==> src/rtl/ber_counter.sv <==
`timescale 1ns/1ps
// PRBS7 bit-error-rate counter: HUNT/SYNC/LOCK acquisition, live counters, periodic snapshot reports.
// Latency: an accepted bit shows in the live counters one edge later. DISP_BUSY holds reports back, and periods that elapse meanwhile merge into one.
module ber_counter #(
    parameter int SYNC_LEN      = 16,
    parameter int LOSS_THR      = 8,
    parameter int UPDATE_PERIOD = 2**20
) (
    input  logic        CLK,
    input  logic        RST,
    input  logic        DIN_VALID,
    input  logic        DIN,
    input  logic        CLEAR,
    input  logic        DISP_BUSY,
    output logic        DISP_START,
    output logic [57:0] RECV_CNT,
    output logic [63:0] ERR_CNT,
    output logic        LOCKED,
    output logic        OVERFLOW
);
    localparam int MW = $clog2(SYNC_LEN + 1);
    localparam int EW = $clog2(LOSS_THR + 1);
    localparam int PW = $clog2(UPDATE_PERIOD + 1);
    localparam logic [MW-1:0] SYNC_LAST   = MW'(SYNC_LEN - 1);
    localparam logic [EW-1:0] LOSS_LIM    = EW'(LOSS_THR);
    localparam logic [PW-1:0] PERIOD_LAST = PW'(UPDATE_PERIOD - 1);
    localparam logic [57:0]   RECV_MAX    = '1;

    typedef enum logic [1:0] {HUNT, SYNC, LOCK} state_t;

    state_t        state, state_nxt;
    logic [6:0]    lfsr, lfsr_nxt;
    logic [2:0]    fill_cnt, fill_nxt;
    logic [MW-1:0] match_cnt, match_nxt;
    logic [6:0]    win_bits, win_bits_nxt;
    logic [EW-1:0] win_errs, win_errs_nxt, err_sum;
    logic [57:0]   live_recv, live_recv_nxt;
    logic [63:0]   live_err, live_err_nxt;
    logic [PW-1:0] period_cnt, period_nxt;
    logic          pend, pend_nxt, ovf_nxt, fire;
    logic          pred, bit_err, count_bit;

    always_ff @(posedge CLK or posedge RST) begin
        if (RST) state <= HUNT;
        else     state <= state_nxt;
    end

    always_comb begin
        state_nxt     = state;
        lfsr_nxt      = lfsr;
        fill_nxt      = fill_cnt;
        match_nxt     = match_cnt;
        win_bits_nxt  = win_bits;
        win_errs_nxt  = win_errs;
        live_recv_nxt = live_recv;
        live_err_nxt  = live_err;
        period_nxt    = period_cnt;
        pend_nxt      = pend;
        fire          = 1'b0;
        pred          = lfsr[6] ^ lfsr[5];
        bit_err       = DIN ^ pred;
        count_bit     = 1'b0;
        err_sum       = win_errs + EW'(bit_err);
        if (DIN_VALID) begin
            case (state)
                HUNT: begin
                    lfsr_nxt = {lfsr[5:0], DIN};
                    if (fill_cnt == 3'd6) begin
                        state_nxt = SYNC;
                        fill_nxt  = '0;
                        match_nxt = '0;
                    end else begin
                        fill_nxt = fill_cnt + 3'd1;
                    end
                end
                SYNC: begin
                    lfsr_nxt = {lfsr[5:0], DIN};
                    if (bit_err) begin
                        state_nxt = HUNT;
                        fill_nxt  = '0;
                    end else if (match_cnt == SYNC_LAST) begin
                        state_nxt    = LOCK;
                        win_bits_nxt = '0;
                        win_errs_nxt = '0;
                    end else begin
                        match_nxt = match_cnt + 1'b1;
                    end
                end
                LOCK: begin
                    // The LFSR keeps running through CLEAR so the lock stays aligned.
                    lfsr_nxt  = {lfsr[5:0], pred};
                    count_bit = !CLEAR;
                    if (count_bit) begin
                        if (err_sum == LOSS_LIM) begin
                            state_nxt = HUNT;
                            fill_nxt  = '0;
                        end
                        if (win_bits == 7'd127) begin
                            win_bits_nxt = '0;
                            win_errs_nxt = '0;
                        end else begin
                            win_bits_nxt = win_bits + 7'd1;
                            win_errs_nxt = err_sum;
                        end
                        if (live_recv != RECV_MAX) begin
                            live_recv_nxt = live_recv + 58'd1;
                            live_err_nxt  = live_err + {63'd0, bit_err};
                        end
                        if (period_cnt == PERIOD_LAST) begin
                            period_nxt = '0;
                            pend_nxt   = 1'b1;
                        end else begin
                            period_nxt = period_cnt + 1'b1;
                        end
                    end
                end
                default: state_nxt = HUNT;
            endcase
        end
        ovf_nxt = OVERFLOW | (live_recv_nxt == RECV_MAX);
        if (CLEAR) begin
            live_recv_nxt = '0;
            live_err_nxt  = '0;
            period_nxt    = '0;
            win_bits_nxt  = '0;
            win_errs_nxt  = '0;
            pend_nxt      = 1'b0;
            ovf_nxt       = 1'b0;
        end else if (pend_nxt && !DISP_BUSY && !DISP_START) begin
            fire     = 1'b1;
            pend_nxt = 1'b0;
        end
    end

    always_ff @(posedge CLK or posedge RST) begin
        if (RST) begin
            lfsr       <= '0;
            fill_cnt   <= '0;
            match_cnt  <= '0;
            win_bits   <= '0;
            win_errs   <= '0;
            live_recv  <= '0;
            live_err   <= '0;
            period_cnt <= '0;
            pend       <= 1'b0;
            OVERFLOW   <= 1'b0;
            DISP_START <= 1'b0;
            RECV_CNT   <= '0;
            ERR_CNT    <= '0;
        end else begin
            lfsr       <= lfsr_nxt;
            fill_cnt   <= fill_nxt;
            match_cnt  <= match_nxt;
            win_bits   <= win_bits_nxt;
            win_errs   <= win_errs_nxt;
            live_recv  <= live_recv_nxt;
            live_err   <= live_err_nxt;
            period_cnt <= period_nxt;
            pend       <= pend_nxt;
            OVERFLOW   <= ovf_nxt;
            DISP_START <= fire;
            if (fire) begin
                RECV_CNT <= live_recv_nxt;
                ERR_CNT  <= live_err_nxt;
            end
        end
    end

    assign LOCKED = (state == LOCK);
endmodule
==> config.mk <==
export PLATFORM = ihp-sg13g2
export DESIGN_NAME = ber_counter
export DESIGN_NICKNAME = d
export VERILOG_FILES = /design/src/rtl/ber_counter.sv
export SDC_FILE = /design/constraint.sdc
export NUM_CORES = 1
export LEC_CHECK = 0
export ABC_AREA = 1
export BUFFER_PORTS_ARGS = -buffer_cell sg13g2_buf_2
export CAP_MARGIN = 20
export CORE_MARGIN = 35
export CORE_UTILIZATION = 40
export CTS_BUF_LIST = sg13g2_buf_4
export DETAILED_ROUTE_END_ITERATION = 12
export HOLD_SLACK_MARGIN = 0.06
export PLACE_DENSITY = 0.64
export SLEW_MARGIN = 25
export SYNTH_ARGS = -nofsm -noshare
export SYNTH_HDL_FRONTEND = slang
export SYNTH_SLANG_ARGS = --single-unit
==> constraint.sdc <==
create_clock -name CLK -period 15.21 [get_ports CLK]
set_clock_uncertainty 0.2 [all_clocks]
set_input_delay 0.7605 -clock CLK [delete_from_list [all_inputs] [get_ports CLK]]
set_output_delay 0.7605 -clock CLK [all_outputs]
set_load 0.01 [all_outputs]
==> results of run 1 <==
==> path summary, 6_finish.rpt <==
path / from / endpoint
worst max-delay path: period_cnt[0] / ERR_CNT[25]
worst min-delay path: match_cnt[4] / match_cnt[4]
worst max register to register: period_cnt[0] / ERR_CNT[25]
worst min register to register: match_cnt[4] / match_cnt[4]
max in group asynchronous: RST / ERR_CNT[32]
min in group asynchronous: RST / period_cnt[7]
==> routing by layer <==
metal	GRT usage, %	share of wire, %	up-vias
Metal2	14.87	47	5981
Metal3	12.27	50	254
Metal1	-	-	6802
Metal5	0	0.051	-
Metal4	0.05990	2.4	2
==> stage by stage <==
| stage | area [um2] | std cells | power (uW) | util, % | hold slack, ns |
|---|---|---|---|---|---|
| 6_report | 30280 | 2163 | 1549 | 44.06 | 0.07730 |
| 3_3_place_gp | 29070 | 2057 | 1191 | 42.29 | 0.06743 |
| 5_1_grt | 30280 | 2163 | 1600 | 44.06 | 0.09156 |
| 3_5_place_dp | 29070 | 2057 | 1194 | 42.29 | 0.06839 |
| 2_1_floorplan | 27820 | 1859 | 1180 | - | 0.05711 |
| 4_1_cts | 30280 | 2163 | 1553 | 44.06 | 0.08238 |
==> kinds of logic after synthesis <==
family | Yosys count | synth area share [%]
and+or+nand+nor | 1088 | 32.85
DFF | 296 | 52.13
buffers and inverters | 270 | 7.286
AOI/OAI and AO/OA | 157 | 5.166
xor gates and xnor gates | 43 | 2.244
muxes | 5 | 0.3261
==> worst max-delay path: stages, from the launching register on <==
cell,delay (ns)
sg13g2_dfrbpq_1,0.22
sg13g2_nand2_2,0.11
sg13g2_nor3_2,0.11
sg13g2_nand4_1,0.23
sg13g2_nor3_2,0.14
sg13g2_nand4_1,0.25
sg13g2_nor3_2,0.14
sg13g2_nand4_1,0.26
sg13g2_nor3_2,0.16
sg13g2_nand3_1,0.12
sg13g2_nand2_2,0.08
sg13g2_nand2_2,0.11
sg13g2_buf_1,0.22
sg13g2_buf_1,0.22
sg13g2_buf_1,0.21
sg13g2_buf_1,0.20
sg13g2_buf_1,0.22
sg13g2_nand2_2,0.05
sg13g2_nand2_1,0.05
==> cells in the mapped netlist (5+ instances only) <==
library cell       n  area, um2
sg13g2_a21oi_1    91      825.6
sg13g2_and2_1     32      290.3
sg13g2_and3_1      6      76.20
sg13g2_buf_1      41      297.6
sg13g2_buf_16      8      362.9
sg13g2_buf_2      15      136.1
sg13g2_buf_4       8      116.1
sg13g2_dfrbpq_1  296      14500
sg13g2_inv_1     196       1067
sg13g2_mux2_1      5      90.72
sg13g2_nand2_1   395       2867
sg13g2_nand2_2    74      805.6
sg13g2_nand2b_1   20      181.4
sg13g2_nand3_1   204       1851
sg13g2_nand3b_1    7      88.91
sg13g2_nand4_1    22      239.5
sg13g2_nor2_1    176       1277
sg13g2_nor2_2      5      54.43
sg13g2_nor2b_1    25      226.8
sg13g2_nor3_1    101      916.3
sg13g2_nor3_2      6      97.98
sg13g2_nor4_1     13      141.5
sg13g2_o21ai_1    62      562.5
sg13g2_xnor2_1    33      479.0
sg13g2_xor2_1     10      145.2
==> final cells by class <==
| cell class | count | area share (%) |
|---|---|---|
| clock buffer | 65 | 3.115 |
| clock inverter | 41 | 0.9047 |
| inverter | 196 | 3.523 |
| multi-input combinational | 1293 | 37.28 |
| sequential | 296 | 47.88 |
| timing repair buffer | 272 | 7.297 |
==> power by group <==
part | total, uW | internal (uW) | switching (uW)
logic | 84.4 | 26.3 | 57.9
clock network | 370 | 169 | 199
registers | 1100 | 1080 | 10.3
total | 1550 | 1280 | 267
==> registers in the layout (all words and copies together) (netlist names) <==
name        count
ERR_CNT        64
live_err       64
RECV_CNT       58
live_recv      58
period_cnt     21
lfsr            7
win_bits        7
match_cnt       5
win_errs        4
fill_cnt        3
state           2
DISP_START      1
OVERFLOW        1
pend            1
==> impl_results.md, run 1 <==
* Most common cell after layout, fill and taps aside: sg13g2_nand2_1
* Clock edge transition at the registers on the reported setup and hold paths at approximately 0.050 ns
* Wire length on Metal2 at 27.66 mm
* Routed wire length per instance at around 27 um
* Final critical-path setup slack at around 12 ns
* Total inserted antenna cells at 0
* WL Metal4 at between 1 and 1.5 mm
* Endpoint arrival time on the critical path at 3.54 ns
* Area growth from synthesis to layout at 8.871%
* TritonCTS clock tree: done
* Nature of the critical path startpoint: flop
* Maximum vdd ir drop at around 0.76 mV
* Count of mapped cells out of synthesis at between 1500 and 2000
* Vias per cell at ~6.0
* Final hold violation count at 0
* Net count after synthesis at 1865
* Worst-path fanout max at 8
* Predominant post-synthesis flop cell: sg13g2_dfrbpq_1
* Register area share after synthesis at 52.13%
* Syn Area/Cell at 14.96 um2
* Count of max-cap constraint violations at 0
* Clock sink total at between 200 and 300
* Post-layout net count at 2127
* Starting density of the core at between 40% and 50%
* CP Data Required Time at around 15 ns
* Post-Route WL at roughly 60 mm
* Number of flip-flops and latches in the synthesized netlist at 296
* Post-synthesis instance area at 27820 um2
* Floorplan Core Area at about 69000 um2
* Relative slew slack at approximately 83%
* Overall die height at around 330 um
* Via count of the first global-routing pass at 13510
* Post-CTS Setup Bufs at 0
* Sequential cell area at around 15000 um2
* Total of endpoints with negative setup slack in the final report at 0
* Setup repair after global routing missed its margin: no
* Worst-Skew Late Latency at between 0.4 and 0.5 ns
* Critical path class: flop to flop
* Longest Clk Path Bufs at 3
* Inserted tap cell count at 0
* Count of hold-fix buffers inserted at cts at 0
* Number of max-slew violations in the final report at 0
* First-pass GRT wire length at ~90 mm
* Class of the worst hold path: flop to flop
* Gates resized, CTS repair at 0
* Place WS at 11.77 ns
* Result of the run: finished clean
* Largest net degree at the start of global routing at 9
* Detailed Route Iter0 Violations at 706
* Kind of capture point of the worst setup path: flop
* Port Buffer Count at between 100 and 150
* Number of distinct library cells after synthesis at 30
* Transition time at the pin with the least slew margin at 0.4260 ns
* Leakage at about 2.5 uW
* Fill cell count at between 4000 and 5000
* Total area of multi-input combinational cells at about 11000 um2
* Total GRT Usage at under 10%
* Max-fanout violation count at 0
* Minimum clock period after layout at between 3 and 4 ns
* Worst reg-to-reg path cell count at 18
* Antenna violations before repair at 0
* Number of rows created at floorplan at 69
* Minimum setup slack among reg-to-reg paths at between 10 and 15 ns
* Fraction of final layout cells with drive strength greater than 1 at about 14%
* Highest attainable clock frequency at between 200 and 300 MHz
* CTS Buf Count at 62
* Ports placed on the boundary at ~130
* Power per Cell Area at around 51 nW/um2
* Final setup TNS at 0 ns
* Die width at 333.7 um
* Via Count at about 13000
* Die area at 111400 um2
* Total congestion overflow at 0
* Weighted congestion reported at the end of routability-driven placement at between 0.5 and 0.6
* Synth warnings at 1
* Total iterations of the first detailed-routing run at 4
* Routed wire length on Metal3 at just under 30 mm
* Detail Placement HPWL at between 40 and 50 mm
* Root buffer selected by CTS: sg13g2_buf_4
* H-tree level count at 3
* Number of nets with antenna violations after routing at 0
* Share of the cycle needed by the critical path after routing at a little under a quarter
* Hold Path Stages at 1
* Commonest cells after routing, fill and taps aside: sg13g2_nand2_1, sg13g2_dfrbpq_1, sg13g2_inv_1
* Drt drc at 0
Power figures use the tool's default switching activity.
==> inputs of run 2 (changes only) <==
ABC_AREA = 0   (was 1)
PLACE_DENSITY = 0.65   (was 0.64)
clock period = 3.3 ns   (was 15.21 ns; I/O delays follow)
==> run 2 against run 1 <==
Hold slack better by 0.0034 ns; maximum frequency up 25%; critical endpoint is now OVERFLOW; area after synthesis down 10%; final area down 8.7%; sequential cell count unchanged; count of clock-buffer cells in the layout unchanged; sequential power rose to 4.5 times the previous value; core utilization up 1.0 points; total power rose to 4.4 times the previous value.
==> impl_results.md, run 2 <==
* Minimum clock period after layout at 2.748 ns (-0.6793 ns)
* Maximum vdd ir drop at 5.773 mV (+660%)
* Count of mapped cells out of synthesis at 1360 (-27%)
* Final setup TNS at 0 ns (unchanged)
* Final hold violation count at 0 (unchanged)
* Clock sink total at 296 (unchanged)
* Ports placed on the boundary at 131 (unchanged)
* Power per Cell Area at 245.0 nW/um2 (+380%)
* Fraction of final layout cells with drive strength greater than 1 at 13.28% (-0.41 points)
* Detailed Route Iter0 Violations at 427 (-40%)
* Area growth from synthesis to layout at 10.54%
* Longest Clk Path Bufs at 3 (unchanged)
* Total of endpoints with negative setup slack in the final report at 0 (unchanged)
* Registers with the most flip-flops: ERR_CNT (64), live_err (64)
* Highest attainable clock frequency at 363.9 MHz (+25%)
* Number of flip-flops and latches in the synthesized netlist at 296 (unchanged)
* Most common cell in the synthesized netlist: sg13g2_dfrbpq_1
* Floorplan Core Area at 61330 um2 (-11%)
* CTS Buf Count at 61 (-1.6%)
* Largest net degree at the start of global routing at 9 (unchanged)
* Biggest area contributors in the synthesized netlist: sg13g2_dfrbpq_1, sg13g2_nor2_1, sg13g2_xor2_1
* Minimum setup slack among reg-to-reg paths at 0.55 ns (-11.23 ns)
* Post-synthesis instance area at 25020 um2 (-10%)
* Port Buffer Count at 130 (unchanged)
* Detail Placement HPWL at 38.35 mm (-18%)
* Total congestion overflow at 0 (unchanged)
* Critical path class: flop to flop
* Setup repair after global routing missed its margin: no
* Die area at 102500 um2 (-8.0%)
* Worst-Skew Late Latency at 0.41 ns (-0.03 ns)
* Overall die height at 320.1 um (-4.1%)
* Predominant post-synthesis flop cell: sg13g2_dfrbpq_1
* Drt drc at 0 (unchanged)
* Gates resized, CTS repair at 0 (unchanged)
* Class of the worst hold path: flop to flop
* Cell area after placement at 26420 um2 (-9.1%)
* Final non-filler cell total at 1627 (-25%)
* Worst Hold Margin at 0.08068 ns (+0.003380 ns)
* CP Data Required Time at 3.39 ns (-11.93 ns)
* Post-layout net count at 1602 (-25%)
* Starting density of the core at 40.80% (+0.32 points)
* Most common cell after layout, fill and taps aside: sg13g2_dfrbpq_1
* Relative slew slack at 77.46% (-5.5 points)
* Top cell type by total area after synthesis: sg13g2_dfrbpq_1
* Total GRT Usage at 6.123% (-0.62 points)
* Nature of the critical path startpoint: flop
* Synth warnings at 1 (unchanged)
* Result of the run: finished clean
* Number of rows created at floorplan at 65 (-5.8%)
* Endpoint arrival time on the critical path at 2.84 ns (-0.70 ns)
* TritonCTS clock tree: done
* Inserted tap cell count at 0 (unchanged)
* Leakage at 2.229 uW (-11%)
* H-tree level count at 3 (unchanged)
* Commonest cells after routing, fill and taps aside: sg13g2_dfrbpq_1, sg13g2_nor2_1, sg13g2_nand2_1
* Total inserted antenna cells at 0 (unchanged)
* Transition time at the pin with the least slew margin at 0.5652 ns (+0.1392 ns)
* Number of distinct library cells after synthesis at 32 (+6.7%)
* Root buffer selected by CTS: sg13g2_buf_4
* Net count after synthesis at 1366 (-27%)
* Commonest cells post-synth: sg13g2_dfrbpq_1, sg13g2_nor2_1, sg13g2_nand2_1
* Via Count at 10220 (-22%)
* Post-Route WL at 48.81 mm (-17%)
* Portion of synthesized cell area occupied by the leading cell type at 57.96% (+5.8 points)
* Number of nets with antenna violations after routing at 0 (unchanged)
* Weighted congestion reported at the end of routability-driven placement at 0.4991 (-5.3%)
* Antenna violations before repair at 0 (unchanged)
* Number of max-slew violations in the final report at 0 (unchanged)
* First-pass GRT wire length at 75.25 mm (-17%)
* Die width at 320.1 um (-4.1%)
* Fill cell count at 3605 (-15%)
* Count of max-cap constraint violations at 0 (unchanged)
* Clock edge transition at the registers on the reported setup and hold paths at 0.05 ns (about the same)
* Register area share after synthesis at 57.96% (+5.8 points)
* Syn Area/Cell at 18.40 um2 (+23%)
* Via count of the first global-routing pass at 10740 (-21%)
* Vias per cell at 6.280 (+4.2%)
* Worst-path fanout max at 8 (unchanged)
* Routed wire length per instance at 30.00 um (+11%)
* Total iterations of the first detailed-routing run at 4 (unchanged)
* Share of the cycle needed by the critical path after routing at 83.27% (+61 points)
* Layout Cell Area excl Fill at 27660 um2 (-8.7%)
* Kind of capture point of the worst setup path: flop
* Max-fanout violation count at 0 (unchanged)
* Instance count after placement with tap cells included at 1526 (-26%)
## run 2: cell count changes after synthesis, sizes merged, moves of 41 or more
cell | previous run | this run
inv | 196 | 28
mux2 | 5 | 46
nand2 | 469 | 144
nand3 | 204 | 54
nor3 | 107 | 32
xor2 | 10 | 74
## run 2: cell type report
cell class,count,area (um2),share of cell area [%]
timing repair buffer,263,2228,8.057
multi-input combinational,946,9654,34.91
clock inverter,29,172.4,0.6233
clock buffer,65,943.5,3.412
inverter,28,156.0,0.5642
sequential,296,14500,52.43
## run 2: repair_timing
item	in CTS	in global routing
setup buffers	0	0
hold endpoints to repair	47	0
hold buffers	7	0
## run 2: worst max-delay path, cell delays in order, from the launching register on
cell,delay (ns)
sg13g2_dfrbpq_1,0.25
sg13g2_nand4_1,0.34
sg13g2_nor4_1,0.56
sg13g2_nand4_1,0.26
sg13g2_buf_1,0.19
sg13g2_nor3_1,0.18
sg13g2_xnor2_1,0.18
sg13g2_nor4_1,0.19
sg13g2_nor2_1,0.07
sg13g2_nor3_1,0.09
sg13g2_a21o_1,0.12
## run 2: metal layers
metal / routed length, um / GRT usage [%] / up-vias
Metal4: 470 / 0 / 3
Metal2: 25600 / 14.67 / 4746
Metal1: - / - / 5358
Metal5: 70 / 0 / -
Metal3: 22670 / 10.23 / 111
## run 2: power breakdown
part / switching, uW / internal, uW / total, uW
Combinational: 135 / 72.7 / 208
Clock: 861 / 753 / 1620
Sequential: 38.2 / 4910 / 4950
Total: 1030 / 5740 / 6780
## run 2: kinds of logic after synthesis
family / Yosys count / synth area share (%)
flip-flops: 296 / 57.96
multiplexers: 46 / 3.336
AO/OA/AOI/OAI: 209 / 8.064
XOR/XNOR: 132 / 7.658
buffers and inverters: 118 / 3.452
AND/OR/NAND/NOR: 559 / 19.53
## run 2: through the flow
step                      power, uW  utilization [%]  setup WS [ns]
after floorplan                5188                -         0.2047
after global placement         5221            43.09         0.6908
after detailed placement       5226            43.09         0.6602
after CTS                      6803            45.09         0.6374
after global routing           6976            45.09         0.4138
final                          6777            45.09         0.5522
## run 2: final timing paths
kind	from	endpoint	cells past startpoint
worst max-delay path	live_recv[7]	OVERFLOW	10
worst min-delay path	match_cnt[4]	match_cnt[4]	2
worst max register to register	live_recv[7]	OVERFLOW	10
worst min register to register	match_cnt[4]	match_cnt[4]	2
max in group asynchronous	RST	RECV_CNT[44]	7
min in group asynchronous	RST	period_cnt[2]	4
==> inputs of run 3 (changes only) <==
clock period = 2.8 ns   (was 3.3 ns; I/O delays follow)
==> run 3 against run 2 <==
Combinational power grew 28%; critical path depth is the same; global-route usage grew 0.054 points; setup slack lost 0.31 ns; first-iteration DRC count grew 11%; count of clock-buffer cells in the layout is the same; final area grew 0.80%; maximum frequency grew 7.3%; core utilization grew 0.36 points; sequential cell count is the same; routed wire length grew 0.87%; register-to-register slack lost 0.31 ns.
==> impl_results.md, run 3 (synthesis results as in run 2) <==
* Endpoint arrival time on the critical path at 2.64 ns (-0.20 ns)
* Floorplan Core Area at 61330 um2 (unchanged)
* Total inserted antenna cells at 0 (unchanged)
* Total area of multi-input combinational cells at 9654 um2 (unchanged)
* Maximum vdd ir drop at 3.564 mV (-38%)
* Inserted tap cell count at 0 (unchanged)
* WL Metal4 at 1.164 mm (+150%)
* CP Data Required Time at 2.88 ns (-0.51 ns)
* First-pass GRT wire length at 75.81 mm (+0.74%)
* Antenna violations before repair at 0 (unchanged)
* Port Buffer Count at 130 (unchanged)
* Total iterations of the first detailed-routing run at 4 (unchanged)
* Fill cell count at 3628 (+0.64%)
* Clock edge transition at the registers on the reported setup and hold paths at 0.05 ns (about the same)
* Final hold violation count at 0 (unchanged)
* Share of the cycle needed by the critical path after routing at 91.49% (+8.2 points)
* Count of max-cap constraint violations at 0 (unchanged)
* Detailed Route Iter0 Violations at 475 (+11%)
* Number of nets with antenna violations after routing at 0 (unchanged)
* Drt drc at 0 (unchanged)
* Power per Cell Area at 287.5 nW/um2 (+17%)
* Nature of the critical path startpoint: flop
* Setup repair after global routing missed its margin: no
* Vias per cell at 6.304 (+0.37%)
* CTS Buf Count at 61 (unchanged)
* Largest net degree at the start of global routing at 9 (unchanged)
* Clock sink total at 296 (unchanged)
* Final setup TNS at 0 ns (unchanged)
* Total of endpoints with negative setup slack in the final report at 0 (unchanged)
* Place WS at 0.2297 ns (-0.4306 ns)
* Post-layout net count at 1623 (+1.3%)
* Root buffer selected by CTS: sg13g2_buf_4
* Longest Clk Path Bufs at 3 (unchanged)
* Most common cell after layout, fill and taps aside: sg13g2_dfrbpq_1
* Die width at 320.1 um (unchanged)
* Result of the run: finished clean
* Beginning of the worst hold path: match_cnt[4]
* Fraction of final layout cells with drive strength greater than 1 at 13.97% (+0.69 points)
* Sequential cell area at 14500 um2 (unchanged)
* Hold Path Stages at 2 (unchanged)
* Final critical-path setup slack at 0.2382 ns (-0.3140 ns)
* Area growth from synthesis to layout at 11.42%
* Kind of capture point of the worst setup path: flop
* Max-fanout violation count at 0 (unchanged)
* Leakage at 2.212 uW (-0.76%)
* Minimum setup slack among reg-to-reg paths at 0.24 ns (-0.31 ns)
* Critical path class: flop to flop
* Number of rows created at floorplan at 65 (unchanged)
* Starting density of the core at 40.80% (unchanged)
* Routed wire length on Metal3 at 22.75 mm (+0.38%)
* Capture endpoint of the worst hold path: match_cnt[4]
* Minimum clock period after layout at 2.562 ns (-0.1860 ns)
* Transition time at the pin with the least slew margin at 0.3975 ns (-0.1676 ns)
* H-tree level count at 3 (unchanged)
* Capturing point of the worst reg2reg path: OVERFLOW
* Number of max-slew violations in the final report at 0 (unchanged)
* Gates resized, CTS repair at 0 (unchanged)
* Most heavily used metal layer in global routing: Metal2
* Highest attainable clock frequency at 390.4 MHz (+7.3%)
* Overall die height at 320.1 um (unchanged)
* Commonest cells after routing, fill and taps aside: sg13g2_dfrbpq_1, sg13g2_nor2_1, sg13g2_nand2_1
* Grt Metal3 use at 10.35% (+0.12 points)
* Detail Placement HPWL at 39.16 mm (+2.1%)
* Total congestion overflow at 0 (unchanged)
* Class of the worst hold path: flop to flop
* TritonCTS clock tree: done
* Metal2 Use GR at 14.68% (+0.016 points)
* Routed wire length per instance at 29.77 um (-0.78%)
* Wire length on Metal2 at 25.30 mm (-1.2%)
* Ports placed on the boundary at 131 (unchanged)
* Post-Route WL at 49.24 mm (+0.87%)
* Via Count at 10430 (+2.0%)
* Worst-path fanout max at 6 (-2)
* Weighted congestion reported at the end of routability-driven placement at 0.5031 (+0.80%)
* Worst reg-to-reg path cell count at 10 (unchanged)
* Worst stage delay on the critical path at 0.30 ns (-0.26 ns)
* CP cell instances: nand4_1, nor4_2, buf_1, nand4_1, nor3_1, xnor2_1, nor4_1, nor2_1, nor3_1, a21o_1
* Registers with the most flip-flops: ERR_CNT (64), live_err (64)
* Worst-Skew Late Latency at 0.40 ns (about the same)
* Die area at 102500 um2 (unchanged)
* Slowest-stage cell, CP: sg13g2_nor4_2
* Beginning of the worst register-to-register path: live_recv[3]
* Via count of the first global-routing pass at 10900 (+1.6%)
* Relative slew slack at 84.15% (+6.7 points)
* Global routing Metal4 resource utilization at 0.07789% (+0.078 points)
* Worst Hold Margin at 0.07646 ns (-0.004221 ns)
* Total GRT Usage at 6.177% (+0.054 points)
[run 3: changes by cell type in the layout (fill, tap and decap cells not counted)]
| cell | change |
|---|---|
| sg13g2_dlygate4sd3_1 | +1 |
| sg13g2_buf_2 | +6 |
| sg13g2_inv_2 | +9 |
| sg13g2_buf_1 | +14 |
| sg13g2_inv_1 | -3 |
[run 3: what timing repair did]
item                                    in CTS  in global routing
hold buffers                                 8                  0
endpoints found under the setup margin       0                  5
hold endpoints to repair                    52                  0
setup buffers                                0                  5
[run 3: how the worst max path moves through the flow]
stage | start | end | slack (ns) | cells past startpoint
6_report | live_recv[3] | OVERFLOW | 0.24 | 10
5_1_grt | live_recv[3] | OVERFLOW | 0.05 | 10
4_1_cts | lfsr[5] | ERR_CNT[63] | 0.21 | 9
3_5_place_dp | lfsr[5] | ERR_CNT[63] | 0.23 | 9
3_3_place_gp | lfsr[5] | ERR_CNT[63] | 0.26 | 9
2_1_floorplan | live_recv[6] | OVERFLOW | 0.79 | 11
[run 3: critical path, delay by kind of cell, from the launching register on]
family / cells / cell delay [ns]
buffers and inverters: 1 / 0.20
AOI/OAI and AO/OA: 1 / 0.12
and+or+nand+nor: 7 / 1.46
DFF: 1 / 0.23
xor gates and xnor gates: 1 / 0.23
[run 3: power by group]
group / internal (uW) / switching [uW]
clock network: 899 / 1010
logic: 97.7 / 169
registers: 5790 / 41.9
total: 6790 / 1220
[run 3: through the flow]
step	std cells	utilization [%]	cell area, um2	total power, uW
after floorplan	1360	-	25020	6091
after global placement	1541	43.28	26540	6159
after detailed placement	1541	43.28	26540	6166
after CTS	1649	45.38	27830	8042
after global routing	1654	45.46	27880	8261
final	1654	45.46	27880	8015
[run 3: area by class of cell]
cell class | instances | area share [%]
Sequential cell | 296 | 52.02
Inverter | 28 | 0.5728
Multi-Input combinational cell | 946 | 34.63
Clock inverter | 35 | 0.7810
Timing Repair Buffer | 284 | 8.611
Clock buffer | 65 | 3.385
[run 3: routing by layer]
metal	share of wire, %	vias up
Metal1	-	5409
Metal4	2.4	6
Metal3	46	201
Metal2	51	4810
Metal5	0.032	-
